<file path="src/rtl/csi_rx_link_ctrl.sv">
// CSI-2 receive per-packet sequencer (word_clk domain): LP/HS entry,
// sync hunt, lane skew check, packet sizing, burst end and error counters.
//
// Ports:
//   clock, areset_n      word clock, async active-low reset
//   enable               0 forces IDLE on the next edge
//   lp_detect            lanes in LP state (level)
//   lanes_valid[LANES]   per-lane valid from the byte aligners
//   header_valid/long/len decoded packet header strobe and fields
//   word_strobe          one 32-bit word from the combiner
//   wait_for_sync        aligners/combiner hunt for sync
//   packet_done          1-cycle re-arm pulse at packet end
//   state_dbg            current state encoding
//   err_*_cnt            saturating skew/header-timeout/abort counters
module csi_rx_link_ctrl #(
  parameter int LANES       = 2,
  parameter int SETTLE_CYC  = 4,
  parameter int SKEW_MAX    = 2,
  parameter int HDR_TIMEOUT = 8,
  parameter int MAX_LEN     = 8192
) (
  input  logic             clock,
  input  logic             areset_n,
  input  logic             enable,
  input  logic             lp_detect,
  input  logic [LANES-1:0] lanes_valid,
  input  logic             header_valid,
  input  logic             header_long,
  input  logic [15:0]      header_len,
  input  logic             word_strobe,
  output logic             wait_for_sync,
  output logic             packet_done,
  output logic [2:0]       state_dbg,
  output logic [7:0]       err_skew_cnt,
  output logic [7:0]       err_hdr_cnt,
  output logic [7:0]       err_abort_cnt
);

  typedef enum logic [2:0] {
    S_IDLE    = 3'd0,
    S_SETTLE  = 3'd1,
    S_SYNC    = 3'd2,
    S_HEADER  = 3'd3,
    S_PAYLOAD = 3'd4,
    S_DONE    = 3'd5,
    S_LP_WAIT = 3'd6
  } state_t;

  localparam logic [7:0]  SETTLE_LD = 8'(SETTLE_CYC - 1);
  localparam logic [7:0]  SKEW_LIM  = 8'(SKEW_MAX);
  localparam logic [7:0]  HDR_LIM   = 8'(HDR_TIMEOUT);
  localparam logic [14:0] LEN_LIM15 = 15'(MAX_LEN);
  localparam logic [15:0] LEN_LIM   = 16'(MAX_LEN);
  localparam logic [15:0] PAY_LIM   = 16'(MAX_LEN * 2 - 1);

  state_t      r_state;
  logic [7:0]  r_settle;
  logic        r_skew_on;
  logic [7:0]  r_skew_cnt;
  logic [7:0]  r_hdr_cnt;
  logic [15:0] r_words;
  logic [15:0] r_pay_cyc;
  logic        r_wsync;
  logic        r_done;
  logic [7:0]  r_err_skew;
  logic [7:0]  r_err_hdr;
  logic [7:0]  r_err_abort;

  state_t      w_state;
  logic [7:0]  w_settle;
  logic        w_skew_on;
  logic [7:0]  w_skew_cnt;
  logic [7:0]  w_skew_now;
  logic [7:0]  w_hdr_cnt;
  logic [15:0] w_words;
  logic [15:0] w_pay_cyc;
  logic        w_inc_skew;
  logic        w_inc_hdr;
  logic        w_inc_abort;
  logic        w_live;
  logic        w_all;
  logic        w_any;
  logic [14:0] w_len_words;
  logic [15:0] w_words_ld;

  assign w_all = &lanes_valid;
  assign w_any = |lanes_valid;

  assign w_live = (r_state == S_SYNC)
               || (r_state == S_HEADER)
               || (r_state == S_PAYLOAD);

  // payload bytes + 2 CRC bytes, rounded up to whole 32-bit words
  assign w_len_words =
    15'(({1'b0, header_len} + 17'd5) >> 2);

  assign w_words_ld = (w_len_words > LEN_LIM15)
                    ? LEN_LIM
                    : {1'b0, w_len_words};

  // first lane-valid cycle counts as 0
  assign w_skew_now = r_skew_on ? (r_skew_cnt + 8'd1) : 8'd0;

  always_comb begin
    w_state     = r_state;
    w_settle    = r_settle;
    w_skew_on   = r_skew_on;
    w_skew_cnt  = r_skew_cnt;
    w_hdr_cnt   = r_hdr_cnt;
    w_words     = r_words;
    w_pay_cyc   = r_pay_cyc;
    w_inc_skew  = 1'b0;
    w_inc_hdr   = 1'b0;
    w_inc_abort = 1'b0;

    if (!enable) begin
      w_state = S_IDLE;
    end else if (w_live && lp_detect) begin
      // early LP return beats completion and timeouts
      w_state     = S_DONE;
      w_inc_abort = 1'b1;
    end else begin
      unique case (r_state)
        S_IDLE: begin
          w_skew_on = 1'b0;
          if (!lp_detect) begin
            w_state  = S_SETTLE;
            w_settle = SETTLE_LD;
          end
        end
        S_SETTLE: begin
          w_skew_on = 1'b0;
          if (lp_detect) begin
            w_state = S_IDLE;
          end else if (r_settle == 8'd0) begin
            w_state = S_SYNC;
          end else begin
            w_settle = r_settle - 8'd1;
          end
        end
        S_SYNC: begin
          if (r_skew_on || w_any) begin
            w_skew_on  = 1'b1;
            w_skew_cnt = w_skew_now;
            if (w_all && (w_skew_now <= SKEW_LIM)) begin
              w_state   = S_HEADER;
              w_hdr_cnt = 8'd0;
            end else if (w_skew_now > SKEW_LIM) begin
              w_state    = S_DONE;
              w_inc_skew = 1'b1;
            end
          end
        end
        S_HEADER: begin
          if (header_valid) begin
            if (header_long) begin
              w_state   = S_PAYLOAD;
              w_words   = w_words_ld;
              w_pay_cyc = 16'd0;
            end else begin
              w_state = S_DONE;
            end
          end else if (r_hdr_cnt == HDR_LIM) begin
            w_state   = S_DONE;
            w_inc_hdr = 1'b1;
          end else begin
            w_hdr_cnt = r_hdr_cnt + 8'd1;
          end
        end
        S_PAYLOAD: begin
          w_pay_cyc = r_pay_cyc + 16'd1;
          if (word_strobe) begin
            w_words = r_words - 16'd1;
          end
          if (word_strobe && (r_words == 16'd1)) begin
            w_state = S_DONE;
          end else if (r_pay_cyc == PAY_LIM) begin
            w_state = S_DONE;
          end
        end
        S_DONE: begin
          w_state = lp_detect ? S_IDLE : S_LP_WAIT;
        end
        S_LP_WAIT: begin
          if (lp_detect) begin
            w_state = S_IDLE;
          end
        end
        default: begin
          w_state = S_IDLE;
        end
      endcase
    end
  end

  always_ff @(posedge clock or negedge areset_n) begin
    if (!areset_n) begin
      r_state     <= S_IDLE;
      r_settle    <= 8'd0;
      r_skew_on   <= 1'b0;
      r_skew_cnt  <= 8'd0;
      r_hdr_cnt   <= 8'd0;
      r_words     <= 16'd0;
      r_pay_cyc   <= 16'd0;
      r_wsync     <= 1'b1;
      r_done      <= 1'b0;
      r_err_skew  <= 8'd0;
      r_err_hdr   <= 8'd0;
      r_err_abort <= 8'd0;
    end else begin
      r_state    <= w_state;
      r_settle   <= w_settle;
      r_skew_on  <= w_skew_on;
      r_skew_cnt <= w_skew_cnt;
      r_hdr_cnt  <= w_hdr_cnt;
      r_words    <= w_words;
      r_pay_cyc  <= w_pay_cyc;
      r_wsync    <= (w_state == S_IDLE)
                 || (w_state == S_SETTLE)
                 || (w_state == S_SYNC);
      r_done     <= (w_state == S_DONE);
      if (w_inc_skew && (r_err_skew != 8'hFF)) begin
        r_err_skew <= r_err_skew + 8'd1;
      end
      if (w_inc_hdr && (r_err_hdr != 8'hFF)) begin
        r_err_hdr <= r_err_hdr + 8'd1;
      end
      if (w_inc_abort && (r_err_abort != 8'hFF)) begin
        r_err_abort <= r_err_abort + 8'd1;
      end
    end
  end

  assign wait_for_sync = r_wsync;
  assign packet_done   = r_done;
  assign state_dbg     = r_state;
  assign err_skew_cnt  = r_err_skew;
  assign err_hdr_cnt   = r_err_hdr;
  assign err_abort_cnt = r_err_abort;

endmodule

</file>
<file path="config.mk">
export PLATFORM = asap7
export DESIGN_NAME = csi_rx_link_ctrl
export DESIGN_NICKNAME = d
export VERILOG_FILES = /design/src/rtl/csi_rx_link_ctrl.sv
export SDC_FILE = /design/constraint.sdc
export NUM_CORES = 1
export LEC_CHECK = 0
export ABC_AREA = 0
export BUFFER_PORTS_ARGS = -buffer_cell BUFx2_ASAP7_75t_R
export CAP_MARGIN = 20
export CORE_MARGIN = 2
export CORE_UTILIZATION = 50
export CORNER = TC
export CTS_CLUSTER_DIAMETER = 40
export DETAILED_ROUTE_END_ITERATION = 10
export PLACE_DENSITY = 0.71
export SYNTH_ARGS = -nofsm -noshare
export SYNTH_HDL_FRONTEND = slang
export SYNTH_SLANG_ARGS = --single-unit
</file>
<file path="constraint.sdc">
# times in ps, capacitances in fF
create_clock -name clock -period 610 [get_ports clock]
set_input_delay 122 -clock clock [delete_from_list [all_inputs] [get_ports clock]]
set_output_delay 122 -clock clock [all_outputs]
set_load 3 [all_outputs]
</file>
==> results of run 1 <==
-- routing by layer --
| metal | vias up | GRT usage, % | part of all wire [%] |
|---|---|---|---|
| M2 | 3033 | 14.6 | 39 |
| M6 | 0 | 0 | 0 |
| M7 | - | 0 | 0 |
| M3 | 319 | 12.8 | 50 |
| M5 | 0 | 2.28 | 2.8 |
| M1 | 2101 | - | - |
| M4 | 42 | 1.13 | 8.1 |
-- power groups by stage --
stage	combinational [W]	clock, W	sequential [W]
floorplan	0.0000374	0	0.000142
global placement	0.0000443	0	0.000144
detailed placement	0.0000449	0	0.000145
CTS	0.0000449	0.000116	0.000141
global route	0.0000475	0.000121	0.000141
finish	0.0000449	0.000113	0.000141
-- cell type report --
class,count,share of cell area [%]
sequential,86,36.9
tie,86,4.25
multi-input combinational,385,46.2
timing repair buffer,54,4.47
clock inverter,3,0.297
clock buffer,13,1.93
tap,90,2.97
inverter,58,2.97
-- per-stage QoR --
| step | power [W] | area [um^2] | hold slack (ps) | cells | setup slack, ps |
|---|---|---|---|---|---|
| after floorplan | 0.000179 | 82.2 | 55.9 | 638 | 253 |
| after global routing | 0.000310 | 88.4 | 59.7 | 775 | 199 |
| after CTS | 0.000302 | 88.4 | 58.2 | 775 | 216 |
| after global placement | 0.000189 | 86.4 | 58.7 | 759 | 223 |
| after detailed placement | 0.000189 | 86.4 | 58.9 | 759 | 219 |
| final | 0.000299 | 88.4 | 58.7 | 775 | 212 |
-- sequential cells by signal (all words and copies together), names as in the netlist --
signal and cells:
r_words 16, state_dbg 3, err_abort_cnt 8, packet_done 1, r_skew_cnt 8, r_settle 8, r_hdr_cnt 8, r_skew_on 1
wait_for_sync 1, err_skew_cnt 8, r_pay_cyc 16, err_hdr_cnt 8
-- worst min path at each step --
| stage | from | to | slack [ps] | depth (start not counted) |
|---|---|---|---|---|
| final | r_settle[7]$_DFFE_PN0P_ | r_settle[7]$_DFFE_PN0P_ | 59 | 1 |
| after global placement | r_settle[7]$_DFFE_PN0P_ | r_settle[7]$_DFFE_PN0P_ | 59 | 1 |
| after detailed placement | r_settle[7]$_DFFE_PN0P_ | r_settle[7]$_DFFE_PN0P_ | 59 | 1 |
| after CTS | r_settle[7]$_DFFE_PN0P_ | r_settle[7]$_DFFE_PN0P_ | 58 | 1 |
| after floorplan | r_settle[7]$_DFFE_PN0P_ | r_settle[7]$_DFFE_PN0P_ | 56 | 1 |
| after global routing | r_settle[7]$_DFFE_PN0P_ | r_settle[7]$_DFFE_PN0P_ | 60 | 1 |
-- kinds of logic (layout without fill, tap and decap cells) --
family	count (synthesis)	in the layout	share of synthesized area (%)
compound gates	121	121	17.0
xor+xnor	39	39	8.00
fa+ha+maj	1	1	0.167
buf+inv	81	128	6.37
flops	86	86	41.5
other cells	1	86	0.0557
simple gates	224	224	26.9
-- synthesized netlist by cell type (all sizes together) (5+ instances only) --
master / n / area (um^2)
BUF: 23 / 2.38
XNOR2: 25 / 4.04
DFFASRHQN: 86 / 32.6
NAND2: 33 / 2.89
OA21: 19 / 1.94
NOR2: 23 / 2.01
OA211: 8 / 0.933
XOR2: 14 / 2.25
OR5: 8 / 0.933
OR3: 38 / 3.35
INV: 58 / 2.62
OAI22: 7 / 1.02
AO221: 6 / 0.875
AND3: 41 / 3.62
OAI21: 20 / 2.33
AND5: 5 / 0.583
AND2: 29 / 2.65
AND4: 14 / 1.44
AOI21: 13 / 1.52
OR4: 16 / 1.63
OR2: 12 / 1.05
AO21: 35 / 3.06
AO32: 10 / 1.17
-- cells in the final DEF (no fill, tap or decap), types with 7 or more instances in the layout --
| master | synthesis | layout |
|---|---|---|
| DFFASRHQNx1 | 86 | 86 |
| TIEHIx1 | 1 | 86 |
| INVx1 | 54 | 54 |
| BUFx2 | 5 | 53 |
| AND3x1 | 39 | 39 |
| OR3x1 | 36 | 36 |
| AO21x1 | 35 | 35 |
| NAND2x1 | 33 | 33 |
| AND2x2 | 27 | 27 |
| NOR2x1 | 23 | 23 |
| XNOR2x2 | 23 | 23 |
| OAI21x1 | 20 | 20 |
| OA21x2 | 19 | 19 |
| OR4x1 | 16 | 16 |
| XOR2x2 | 14 | 14 |
| AND4x1 | 13 | 13 |
| AOI21x1 | 13 | 13 |
| OR2x2 | 12 | 12 |
| AO32x1 | 10 | 10 |
| BUFx4 | 0 | 9 |
| OR5x1 | 8 | 8 |
| OA211x2 | 8 | 8 |
| OAI22x1 | 7 | 7 |
==> out/metrics.sh, run 1 <==
DRTPASS1ITERATIONS=4
FLOORPLAN_CORE_AREA_UM2=152
NETLIST_INSTANCES=553
VIA_COUNT_OF_THE_FIRST_GLOBAL_ROUTING_PASS=5072
TIMING.FINAL.CRIT_SHARE_PCT=65.2
WORST_SETUP_PATH_ENDPOINT='r_words[1]$_DFFE_PN0P_'
YOSYSWARNINGS=1
CAP_VIOLATIONS=0
MAX_SLEW_MARGIN_PCT=17.5
IR_DROP_uV=1330
HOLD_BUFFERS=0
CHIPHEIGHT_UM=16.5
CTS_ROOT_BUF='BUFx4'
WORST_PATH_CLK_SLEW_PS=26
N_ANTENNA_CELL=0
AVGSYNTHCELLAREA_UM2=0.142
WORST-PATH-BUF-INV=1
TRITONCTS_NUM_SINKS=86
AREA_GROWTH_PCT=12.6
NUMNETS_FINAL=705
INTERNAL_POWER_W=0.000206
WL_M3_UM=723
ASYNCSETRESETFLOPFRACSYNTH_PCT=100
GRT_MAX_DEGREE=55
SHARE_OF_POST_ROUTE_CELLS_WITH_DRIVE_STRENGTH_ABOVE_1_PCT=27.4
STATIC-LEAKAGE-POWER_nW=66.8
WORST_SETUP_PATH_START_KIND='flop'
SLEW_VIOL_FINAL=0
CTS_RESIZED=0
TIMING.REG2REG.SETUP_SLACK_PS=212
ROUTED-WL-M4_UM=117
SHARE_SEQ_OF_TOTAL_POWER_PCT=47.1
DRC=0
P_COMB_SHARE_PCT=15.0
TRITONCTS='built'
TYPE_OF_THE_WORST_SETUP_PATH='reg -> reg'
FIN_TNS_SETUP_PS=0
WORST-PATH-STAGES=6
WIRELENGTH_UM=1440
CLOCK_LATENCY_AT_THE_LATER_PIN_OF_THE_WORST_SKEW_PAIR_PS=65
POWER_DENSITY_OF_THE_PLACED_CELLS_nW_PER_UM2=3380
WORST_CLOCK_SKEW_PS=4.00
STATUS='completed'
POSTCTSSETUPBUFFERS=0
CRITPATHREQUIREDTIME_PS=658
WORST_PATH_MAX_DELAY_CELL='DFFASRHQNx1'
PERIOD_MINUS_SLACK_PS=398
WL_PER_CELL_UM=1.86
MAXIMUM_LEVEL_OF_THE_CTS_H_TREE=3
CRITICAL-PATH-MAX-STAGE-DELAY_PS=104
MULTIINPUTGATEAREA_UM2=40.9
GRT_SETUP_UNREPAIRED='false'
GLOBAL_ROUTE.USAGE.TOTAL_PCT=6.36
WIRELENGTH_M2_UM=556
N_FILL_CELL=804
FLOPS_LATCHES_SYNTH=86
SYNTH_SEQUENTIAL_AREA_RATIO_PCT=41.5
CLOCK_POWER_SHARE_PCT=37.8
CTS-BUFFERS-INSERTED=9
TIMING.CRITICAL_PATH.ARRIVAL_PS=446
GLOBAL_ROUTE.OVERFLOW_TOTAL=0
YS_TYPES=40
WORST_PATH_DOMINANT_CELL_FAMILY='simple AND/OR/NAND/NOR gates'
SWITCHING_POWER_W=0.0000927
CTS.PATH.MAX_BUFFERS=2
POSTROUTEANTENNANETS=0
GRT_PASS1_WL_UM=2380
LAYOUT.CORE_UTILIZATION_PCT=58.3
FF_LATCH_AREA_UM2=32.6
WORSTREGTOREGCELLS=6
POST_SYNTH_INSTANCE_AREA_UM2=78.5
TIMING.CRITICAL_PATH.FROM='state_dbg[2]$_DFF_PN0_'
SETUP_VIOL=0
HOLD_VIOL_FINAL=0
FMAX_MHz=2510
WORSTHOLDPATHTYPE='reg -> reg'
DETAILROUTE.VIA_COUNT=5495
GPL.FINAL_WEIGHTED_CONGESTION=0.567
DIE_AREA_UM2=273
SETUP.WORST_PATH.END_CLASS='flop'
DRTITER0DRC=102
CORE.ROWCOUNT=45
BOUNDARYPINS=54
VIA_PER_INST=7.09
CRIT_PATH_MAX_FO=16
IO_BUFFERS=53
DPL.HPWL_UM=1090
DOMINANTREGCELLSYNTH='DFFASRHQNx1'
P_SW_SHARE_PCT=31.0
CP_CELL_SEQUENCE='INVx2, AND3x2, AO21x1, AND2x4, AND3x1, AO221x1'
DIE-WIDTH_UM=16.5
INITIAL_CORE_UTIL_PCT=51.8
MAX_SLEW.WORST_PIN.SLEW_PS=264
R2R_END='r_words[1]$_DFFE_PN0P_'
RR_STARTPOINT='state_dbg[2]$_DFF_PN0_'
Power figures use the tool's default switching activity.
==> run 2: changes to the inputs <==
--- a/config.mk
+++ b/config.mk
@@ -13,7 +13,7 @@
 export CORNER = TC
 export CTS_CLUSTER_DIAMETER = 40
 export DETAILED_ROUTE_END_ITERATION = 10
-export PLACE_DENSITY = 0.71
+export PLACE_DENSITY = 0.73
 export SYNTH_ARGS = -nofsm -noshare
 export SYNTH_HDL_FRONTEND = slang
 export SYNTH_SLANG_ARGS = --single-unit
==> constraint.sdc (replaced) <==
# times in ps, capacitances in fF
create_clock -name clock -period 340 [get_ports clock]
set_input_delay 68 -clock clock [delete_from_list [all_inputs] [get_ports clock]]
set_output_delay 68 -clock clock [all_outputs]
set_load 3 [all_outputs]
==> run 2 against run 1 <==
Compared with the run above:
- design area up 3.0%
- die area unchanged
- register-to-register slack worse by 200 ps
- critical path type unchanged
- critical endpoint is now r_hdr_cnt[4]$_DFFE_PN0P_
- largest cell class unchanged
==> out/metrics.sh, run 2 (same netlist as run 1, synthesis figures left out) <==
CRITICAL-PATH-MAX-STAGE-DELAY_PS=80  # was 104 ps
CLOCK_LATENCY_AT_THE_LATER_PIN_OF_THE_WORST_SKEW_PAIR_PS=66  # was 65 ps
GLOBAL_ROUTE.OVERFLOW_TOTAL=0  # unchanged
STATUS='completed'  # unchanged
NUMNETS_FINAL=736  # was 705
SLEW_VIOL_FINAL=0  # unchanged
SWITCHING_POWER_W=0.000167  # was 0.0000927 W
DETAILROUTE.VIA_COUNT=5753  # was 5495
IO_BUFFERS=53  # unchanged
PLACE_WORST_SETUP_SLACK_PS=11.9  # was 219 ps
CORE.ROWCOUNT=45  # unchanged
WORST_PATH_DOMINANT_CELL_FAMILY='simple AND/OR/NAND/NOR gates'  # unchanged
INITIAL_CORE_UTIL_PCT=51.8  # unchanged
DIE-WIDTH_UM=16.5  # unchanged
N_ANTENNA_CELL=0  # unchanged
GRTUSAGEM2_PCT=15.0  # was 14.6%
N_FILL_CELL=785  # was 804
SHARE_OF_POST_ROUTE_CELLS_WITH_DRIVE_STRENGTH_ABOVE_1_PCT=30.6  # was 27.4%
LAYOUT.CORE_UTILIZATION_PCT=60.1  # was 58.3%
HOLD_BUFFERS=0  # unchanged
TYPE_OF_THE_WORST_SETUP_PATH='reg -> reg'  # unchanged
VIA_PER_INST=7.14  # was 7.09
SETUP.WORST_PATH.END_CLASS='flop'  # unchanged
FINAL.SETUP.WORST_SLACK_PS=10.5  # was 212 ps
GRT_PASS1_WL_UM=2460  # was 2380 um
TRITONCTS_NUM_SINKS=86  # unchanged
INTERNAL_POWER_W=0.000363  # was 0.000206 W
WORST_PATH_CLK_SLEW_PS=26  # about the same
POSTROUTEANTENNANETS=0  # unchanged
MOSTFREQUENTLAYOUTCELLS='DFFASRHQNx1 (86), TIEHIx1 (86), INVx1 (54)'  # unchanged
RR_STARTPOINT='state_dbg[2]$_DFF_PN0_'  # unchanged
TIMING.REG2REG.SETUP_SLACK_PS=11  # was 212 ps
GRT_SETUP_UNREPAIRED='false'  # unchanged
CTS-BUFFERS-INSERTED=9  # unchanged
WORSTREGTOREGCELLS=6  # unchanged
P_SW_SHARE_PCT=31.5  # was 31.0%
WORST_SETUP_PATH_START_KIND='flop'  # unchanged
FINAL-INSTANCE-COUNT-EXCL-FILL=806  # was 775
CTS_RESIZED=0  # unchanged
MAX_SLEW.WORST_PIN.SLEW_PS=127  # was 264 ps
TRITONCTS='built'  # unchanged
WIRELENGTH_UM=1530  # was 1440 um
LAYOUT_TOP_REGISTERS='r_pay_cyc (16), r_words (16)'  # unchanged
WORSTHOLDPATHTYPE='in -> async'  # was reg -> reg
AREA_GROWTH_PCT=15.9  # was 12.6%
CRITPATHREQUIREDTIME_PS=386  # was 658 ps
CLOCK_POWER_SHARE_PCT=36.0  # was 37.8%
CP_CELL_SEQUENCE='BUFx3, AND2x2, OAI21x1, AND4x1, NAND2x1, OAI22x1'  # was INVx2, AND3x2, AO21x1, AND2x4, AND3x1, AO221x1
WORST-PATH-BUF-INV=1  # unchanged
CTS.PATH.MAX_BUFFERS=2  # unchanged
CHIPHEIGHT_UM=16.5  # unchanged
DRTPASS1ITERATIONS=4  # unchanged
IR_DROP_uV=1860  # was 1330 uV
WL_PER_CELL_UM=1.90  # was 1.86 um
GRT_MAX_DEGREE=39  # was 55
HOLD_VIOL_FINAL=0  # unchanged
NUMPLACEDINSTANCES=790  # was 759
FLOORPLAN_CORE_AREA_UM2=152  # unchanged
GRT-BUSIEST-LAYER='M2'  # unchanged
BOUNDARYPINS=54  # unchanged
FMAX_MHz=3030  # was 2510 MHz
MAXIMUM_LEVEL_OF_THE_CTS_H_TREE=3  # unchanged
GLOBAL_ROUTE.USAGE.TOTAL_PCT=6.63  # was 6.36%
HOLD_SLACK_PS=19.1  # was 58.7 ps
CRIT_PATH_MAX_FO=11  # was 16
R2R_END='r_hdr_cnt[4]$_DFFE_PN0P_'  # was r_words[1]$_DFFE_PN0P_
POWER_DENSITY_OF_THE_PLACED_CELLS_nW_PER_UM2=5820  # was 3380 nW/um^2
CAP_VIOLATIONS=0  # unchanged
WORST_PATH_MAX_DELAY_CELL='DFFASRHQNx1'  # unchanged
PERIOD_MINUS_SLACK_PS=329  # was 398 ps
TIMING.CRITICAL_PATH.ARRIVAL_PS=375  # was 446 ps
MAX_SLEW_MARGIN_PCT=60.5  # was 17.5%
TIMING.FINAL.CRIT_SHARE_PCT=96.9  # was 65.2%
POSTCTSSETUPBUFFERS=0  # unchanged
USE_M3_PCT=13.5  # was 12.8%
GROUTE.LAYER.M4.USAGE_PCT=1.41  # was 1.13%
DRC=0  # unchanged
DRTITER0DRC=146  # was 102
STATIC-LEAKAGE-POWER_nW=71.8  # was 66.8 nW
DIE_AREA_UM2=273  # unchanged
SHARE_SEQ_OF_TOTAL_POWER_PCT=47.0  # was 47.1%
FIN_TNS_SETUP_PS=0  # unchanged
SETUP_VIOL=0  # unchanged
GPL.FINAL_WEIGHTED_CONGESTION=0.566  # was 0.567
WORST_CLOCK_SKEW_PS=4.59  # was 4.00 ps
CTS_ROOT_BUF='BUFx4'  # unchanged
P_COMB_SHARE_PCT=16.9  # was 15.0%
VIA_COUNT_OF_THE_FIRST_GLOBAL_ROUTING_PASS=5134  # was 5072
DPL.HPWL_UM=1190  # was 1090 um
## run 2: area by class of cell
class / count / area, um^2 / area share, %
clock buffers: 12 / 1.50 / 1.65
well taps: 90 / 2.62 / 2.88
repair buffers: 85 / 6.72 / 7.38
multi-input cells: 385 / 40.9 / 44.9
tie cells: 86 / 3.76 / 4.13
clock inverters: 4 / 0.321 / 0.352
flip-flops and latches: 86 / 32.6 / 35.8
inverters: 58 / 2.62 / 2.88
## run 2: metal layers
metal,vias to the layer above,wire (um)
M1,2163,-
M2,3168,561
M3,373,775
M4,49,144
M5,0,47
M6,0,0
M7,-,0
## run 2: worst register-to-register path: stages, from the launching register on
cell and delay, ps:
DFFASRHQNx1 80, BUFx3 39, AND2x2 33, OAI21x1 21, AND4x1 69, NAND2x1 44, OAI22x1 25
## run 2: worst max path at each step
stage	startpoint	endpoint	slack (ps)	cells past startpoint
after floorplan	state_dbg[1]$_DFF_PN0_	r_settle[4]$_DFFE_PN0P_	33	8
after global placement	header_valid	r_hdr_cnt[4]$_DFFE_PN0P_	17	7
after detailed placement	header_valid	r_hdr_cnt[4]$_DFFE_PN0P_	12	7
after CTS	r_hdr_cnt[7]$_DFFE_PN0P_	r_hdr_cnt[1]$_DFFE_PN0P_	16	6
after global routing	state_dbg[2]$_DFF_PN0_	r_hdr_cnt[4]$_DFFE_PN0P_	4	6
final	state_dbg[2]$_DFF_PN0_	r_hdr_cnt[4]$_DFFE_PN0P_	11	6
## run 2: per-stage QoR
step | power (W) | cell area [um^2]
global route | 0.000549 | 91.0
detailed placement | 0.000346 | 89.2
finish | 0.000530 | 91.0
global placement | 0.000344 | 89.2
CTS | 0.000532 | 91.0
floorplan | 0.000322 | 82.2
## run 2: power groups by stage
stage                     registers (W)   logic, W  clock network, W
after global routing           0.000250  0.0000943          0.000204
after floorplan                0.000255  0.0000670                 0
final                          0.000249  0.0000898          0.000191
after global placement         0.000256  0.0000880                 0
after CTS                      0.000249  0.0000895          0.000194
after detailed placement       0.000256  0.0000894                 0
==> run 3: changes to the inputs <==
--- a/config.mk
+++ b/config.mk
@@ -11,6 +11,7 @@
 export CORE_MARGIN = 2
 export CORE_UTILIZATION = 50
 export CORNER = TC
+export CTS_BUF_LIST = BUFx4_ASAP7_75t_R BUFx8_ASAP7_75t_R
 export CTS_CLUSTER_DIAMETER = 40
 export DETAILED_ROUTE_END_ITERATION = 10
 export PLACE_DENSITY = 0.73
==> run 3 against run 2 <==
Compared with the run above:
- sequential cell count stayed put
- largest cell class unchanged
- final cell count unchanged
- non-clock buffer count unchanged
- global-route usage hardly changed
- total power fell by 4.4%
- highest routed layer unchanged
- first-iteration DRC count is 8.9% lower
- critical path depth unchanged
- via count increased by 0.80%
==> out/metrics.sh, run 3 (same netlist as run 1, synthesis figures left out) <==
STATUS='completed'  # unchanged
SHARE_OF_POST_ROUTE_CELLS_WITH_DRIVE_STRENGTH_ABOVE_1_PCT=30.6  # unchanged
TRITONCTS_NUM_SINKS=86  # unchanged
HOLD_VIOL_FINAL=0  # unchanged
FIN_TNS_SETUP_PS=0  # unchanged
MAXIMUM_LEVEL_OF_THE_CTS_H_TREE=3  # unchanged
TIMING.CRITICAL_PATH.ARRIVAL_PS=374  # was 375 ps
DRTPASS1ITERATIONS=4  # unchanged
CTS-BUFFERS-INSERTED=9  # unchanged
GLOBAL_ROUTE.OVERFLOW_TOTAL=0  # unchanged
R2R_END='r_hdr_cnt[4]$_DFFE_PN0P_'  # unchanged
GPL.FINAL_WEIGHTED_CONGESTION=0.566  # unchanged
DIE-WIDTH_UM=16.5  # unchanged
MAX_SLEW_MARGIN_PCT=60.2  # was 60.5%
MOSTFREQUENTLAYOUTCELLS='DFFASRHQNx1 (86), TIEHIx1 (86), INVx1 (54)'  # unchanged
BOUNDARYPINS=54  # unchanged
HOLD_BUFFERS=0  # unchanged
PERIOD_MINUS_SLACK_PS=328  # was 329 ps
TIMING.FINAL.CRIT_SHARE_PCT=96.5  # was 96.9%
DETAILROUTE.VIA_COUNT=5799  # was 5753
TRITONCTS='built'  # unchanged
CORE.ROWCOUNT=45  # unchanged
DRTITER0DRC=133  # was 146
N_FILL_CELL=784  # was 785
WORSTHOLDPATHTYPE='in -> async'  # unchanged
CTS_ROOT_BUF='BUFx4'  # unchanged
INITIAL_CORE_UTIL_PCT=51.8  # unchanged
WORST_PATH_MAX_DELAY_CELL='DFFASRHQNx1'  # unchanged
USE_M3_PCT=13.5  # about the same
SLEW_VIOL_FINAL=0  # unchanged
NUMNETS_FINAL=736  # unchanged
POWER_DENSITY_OF_THE_PLACED_CELLS_nW_PER_UM2=5590  # was 5820 nW/um^2
POSTCTSSETUPBUFFERS=0  # unchanged
VIA_PER_INST=7.19  # was 7.14
GRT_PASS1_WL_UM=2470  # was 2460 um
IR_DROP_uV=1820  # was 1860 uV
IO_BUFFERS=53  # unchanged
CTS_RESIZED=0  # unchanged
WORSTREGTOREGCELLS=6  # unchanged
DIE_AREA_UM2=273  # unchanged
CAP_VIOLATIONS=0  # unchanged
SETUP_VIOL=0  # unchanged
MAX_SLEW.WORST_PIN.SLEW_PS=127  # about the same
GRT_SETUP_UNREPAIRED='false'  # unchanged
GRT_MAX_DEGREE=39  # unchanged
CRITICAL-PATH-MAX-STAGE-DELAY_PS=75  # was 80 ps
RR_STARTPOINT='state_dbg[1]$_DFF_PN0_'  # was state_dbg[2]$_DFF_PN0_
GRT-BUSIEST-LAYER='M2'  # unchanged
CHIPHEIGHT_UM=16.5  # unchanged
TYPE_OF_THE_WORST_SETUP_PATH='reg -> reg'  # unchanged
DPL.HPWL_UM=1190  # unchanged
WORST_CLOCK_SKEW_PS=4.75  # was 4.59 ps
POSTROUTEANTENNANETS=0  # unchanged
WIRELENGTH_UM=1530  # about the same
DRC=0  # unchanged
GROUTE.LAYER.M4.USAGE_PCT=1.45  # was 1.41%
GRTUSAGEM2_PCT=15.0  # about the same
CRITPATHREQUIREDTIME_PS=386  # about the same
TIMING.REG2REG.SETUP_SLACK_PS=12  # was 11 ps
WL_PER_CELL_UM=1.90  # about the same
CTS.PATH.MAX_BUFFERS=2  # unchanged
FLOORPLAN_CORE_AREA_UM2=152  # unchanged
LAYOUT_TOP_REGISTERS='r_pay_cyc (16), r_words (16)'  # unchanged
SETUP.WORST_PATH.END_CLASS='flop'  # unchanged
STATIC-LEAKAGE-POWER_nW=71.2  # was 71.8 nW
AREA_GROWTH_PCT=15.6  # was 15.9%
FMAX_MHz=3050  # was 3030 MHz
CLOCK_LATENCY_AT_THE_LATER_PIN_OF_THE_WORST_SKEW_PAIR_PS=66  # about the same
VIA_COUNT_OF_THE_FIRST_GLOBAL_ROUTING_PASS=5126  # was 5134
WORST_SETUP_PATH_START_KIND='flop'  # unchanged
CP_CELL_SEQUENCE='BUFx3, OR3x1, OAI21x1, AND4x1, NAND2x1, OAI22x1'  # was BUFx3, AND2x2, OAI21x1, AND4x1, NAND2x1, OAI22x1
N_ANTENNA_CELL=0  # unchanged
LAYOUT.CORE_UTILIZATION_PCT=59.9  # was 60.1%
WORST_PATH_CLK_SLEW_PS=27  # was 26 ps
GLOBAL_ROUTE.USAGE.TOTAL_PCT=6.65  # was 6.63%
CRIT_PATH_MAX_FO=11  # unchanged
FIN_TOTAL_PWR_W=0.000507  # was 0.000530 W
-- run 3: cell count changes in the layout (fill, tap and decap cells not counted) --
cell    change
INVx2       +2
BUFx10      -2
-- run 3: power by group --
group	internal [W]	switching, W
clock	0.0000644	0.000103
combinational	0.0000419	0.0000479
sequential	0.000234	0.0000156
-- run 3: final cells by class --
cell class	count	area (um^2)	area share (%)
repair buffers	85	6.72	7.41
flip-flops and latches	86	32.6	35.9
clock inverters	6	0.437	0.482
clock buffers	10	1.09	1.21
multi-input cells	385	40.9	45.1
tie cells	86	3.76	4.15
inverters	58	2.62	2.89
well taps	90	2.62	2.89
-- run 3: how the worst max path moves through the flow --
| stage | from | to | cells past startpoint |
|---|---|---|---|
| floorplan | state_dbg[1]$_DFF_PN0_ | r_settle[4]$_DFFE_PN0P_ | 8 |
| CTS | r_hdr_cnt[7]$_DFFE_PN0P_ | r_hdr_cnt[1]$_DFFE_PN0P_ | 6 |
| global placement | header_valid | r_hdr_cnt[4]$_DFFE_PN0P_ | 7 |
| detailed placement | header_valid | r_hdr_cnt[4]$_DFFE_PN0P_ | 7 |
| finish | state_dbg[1]$_DFF_PN0_ | r_hdr_cnt[4]$_DFFE_PN0P_ | 6 |
| global route | state_dbg[2]$_DFF_PN0_ | r_hdr_cnt[4]$_DFFE_PN0P_ | 6 |
-- run 3: stage by stage --
stage               hold slack, ps  setup slack [ps]  area [um^2]  cells
CTS                           18.3              16.0         90.7    806
global placement              58.0              17.2         89.2    790
finish                        19.4              11.9         90.7    806
detailed placement            59.1              11.9         89.2    790
global route                  16.7              4.48         90.7    806
floorplan                     41.3              33.4         82.2    638
-- run 3: layer usage --
metal	vias up	routed length, um
M1	2163	-
M2	3218	574
M3	363	777
M4	55	132
M5	0	48
M6	0	0
M7	-	0
-- run 3: critical path, delay by kind of cell, from the launching register on --
kind                   cells  cell delay, ps
AND/OR/NAND/NOR            3             152
flip-flops                 1              75
AO/OA/AOI/OAI              2              42
buffers and inverters      1              36
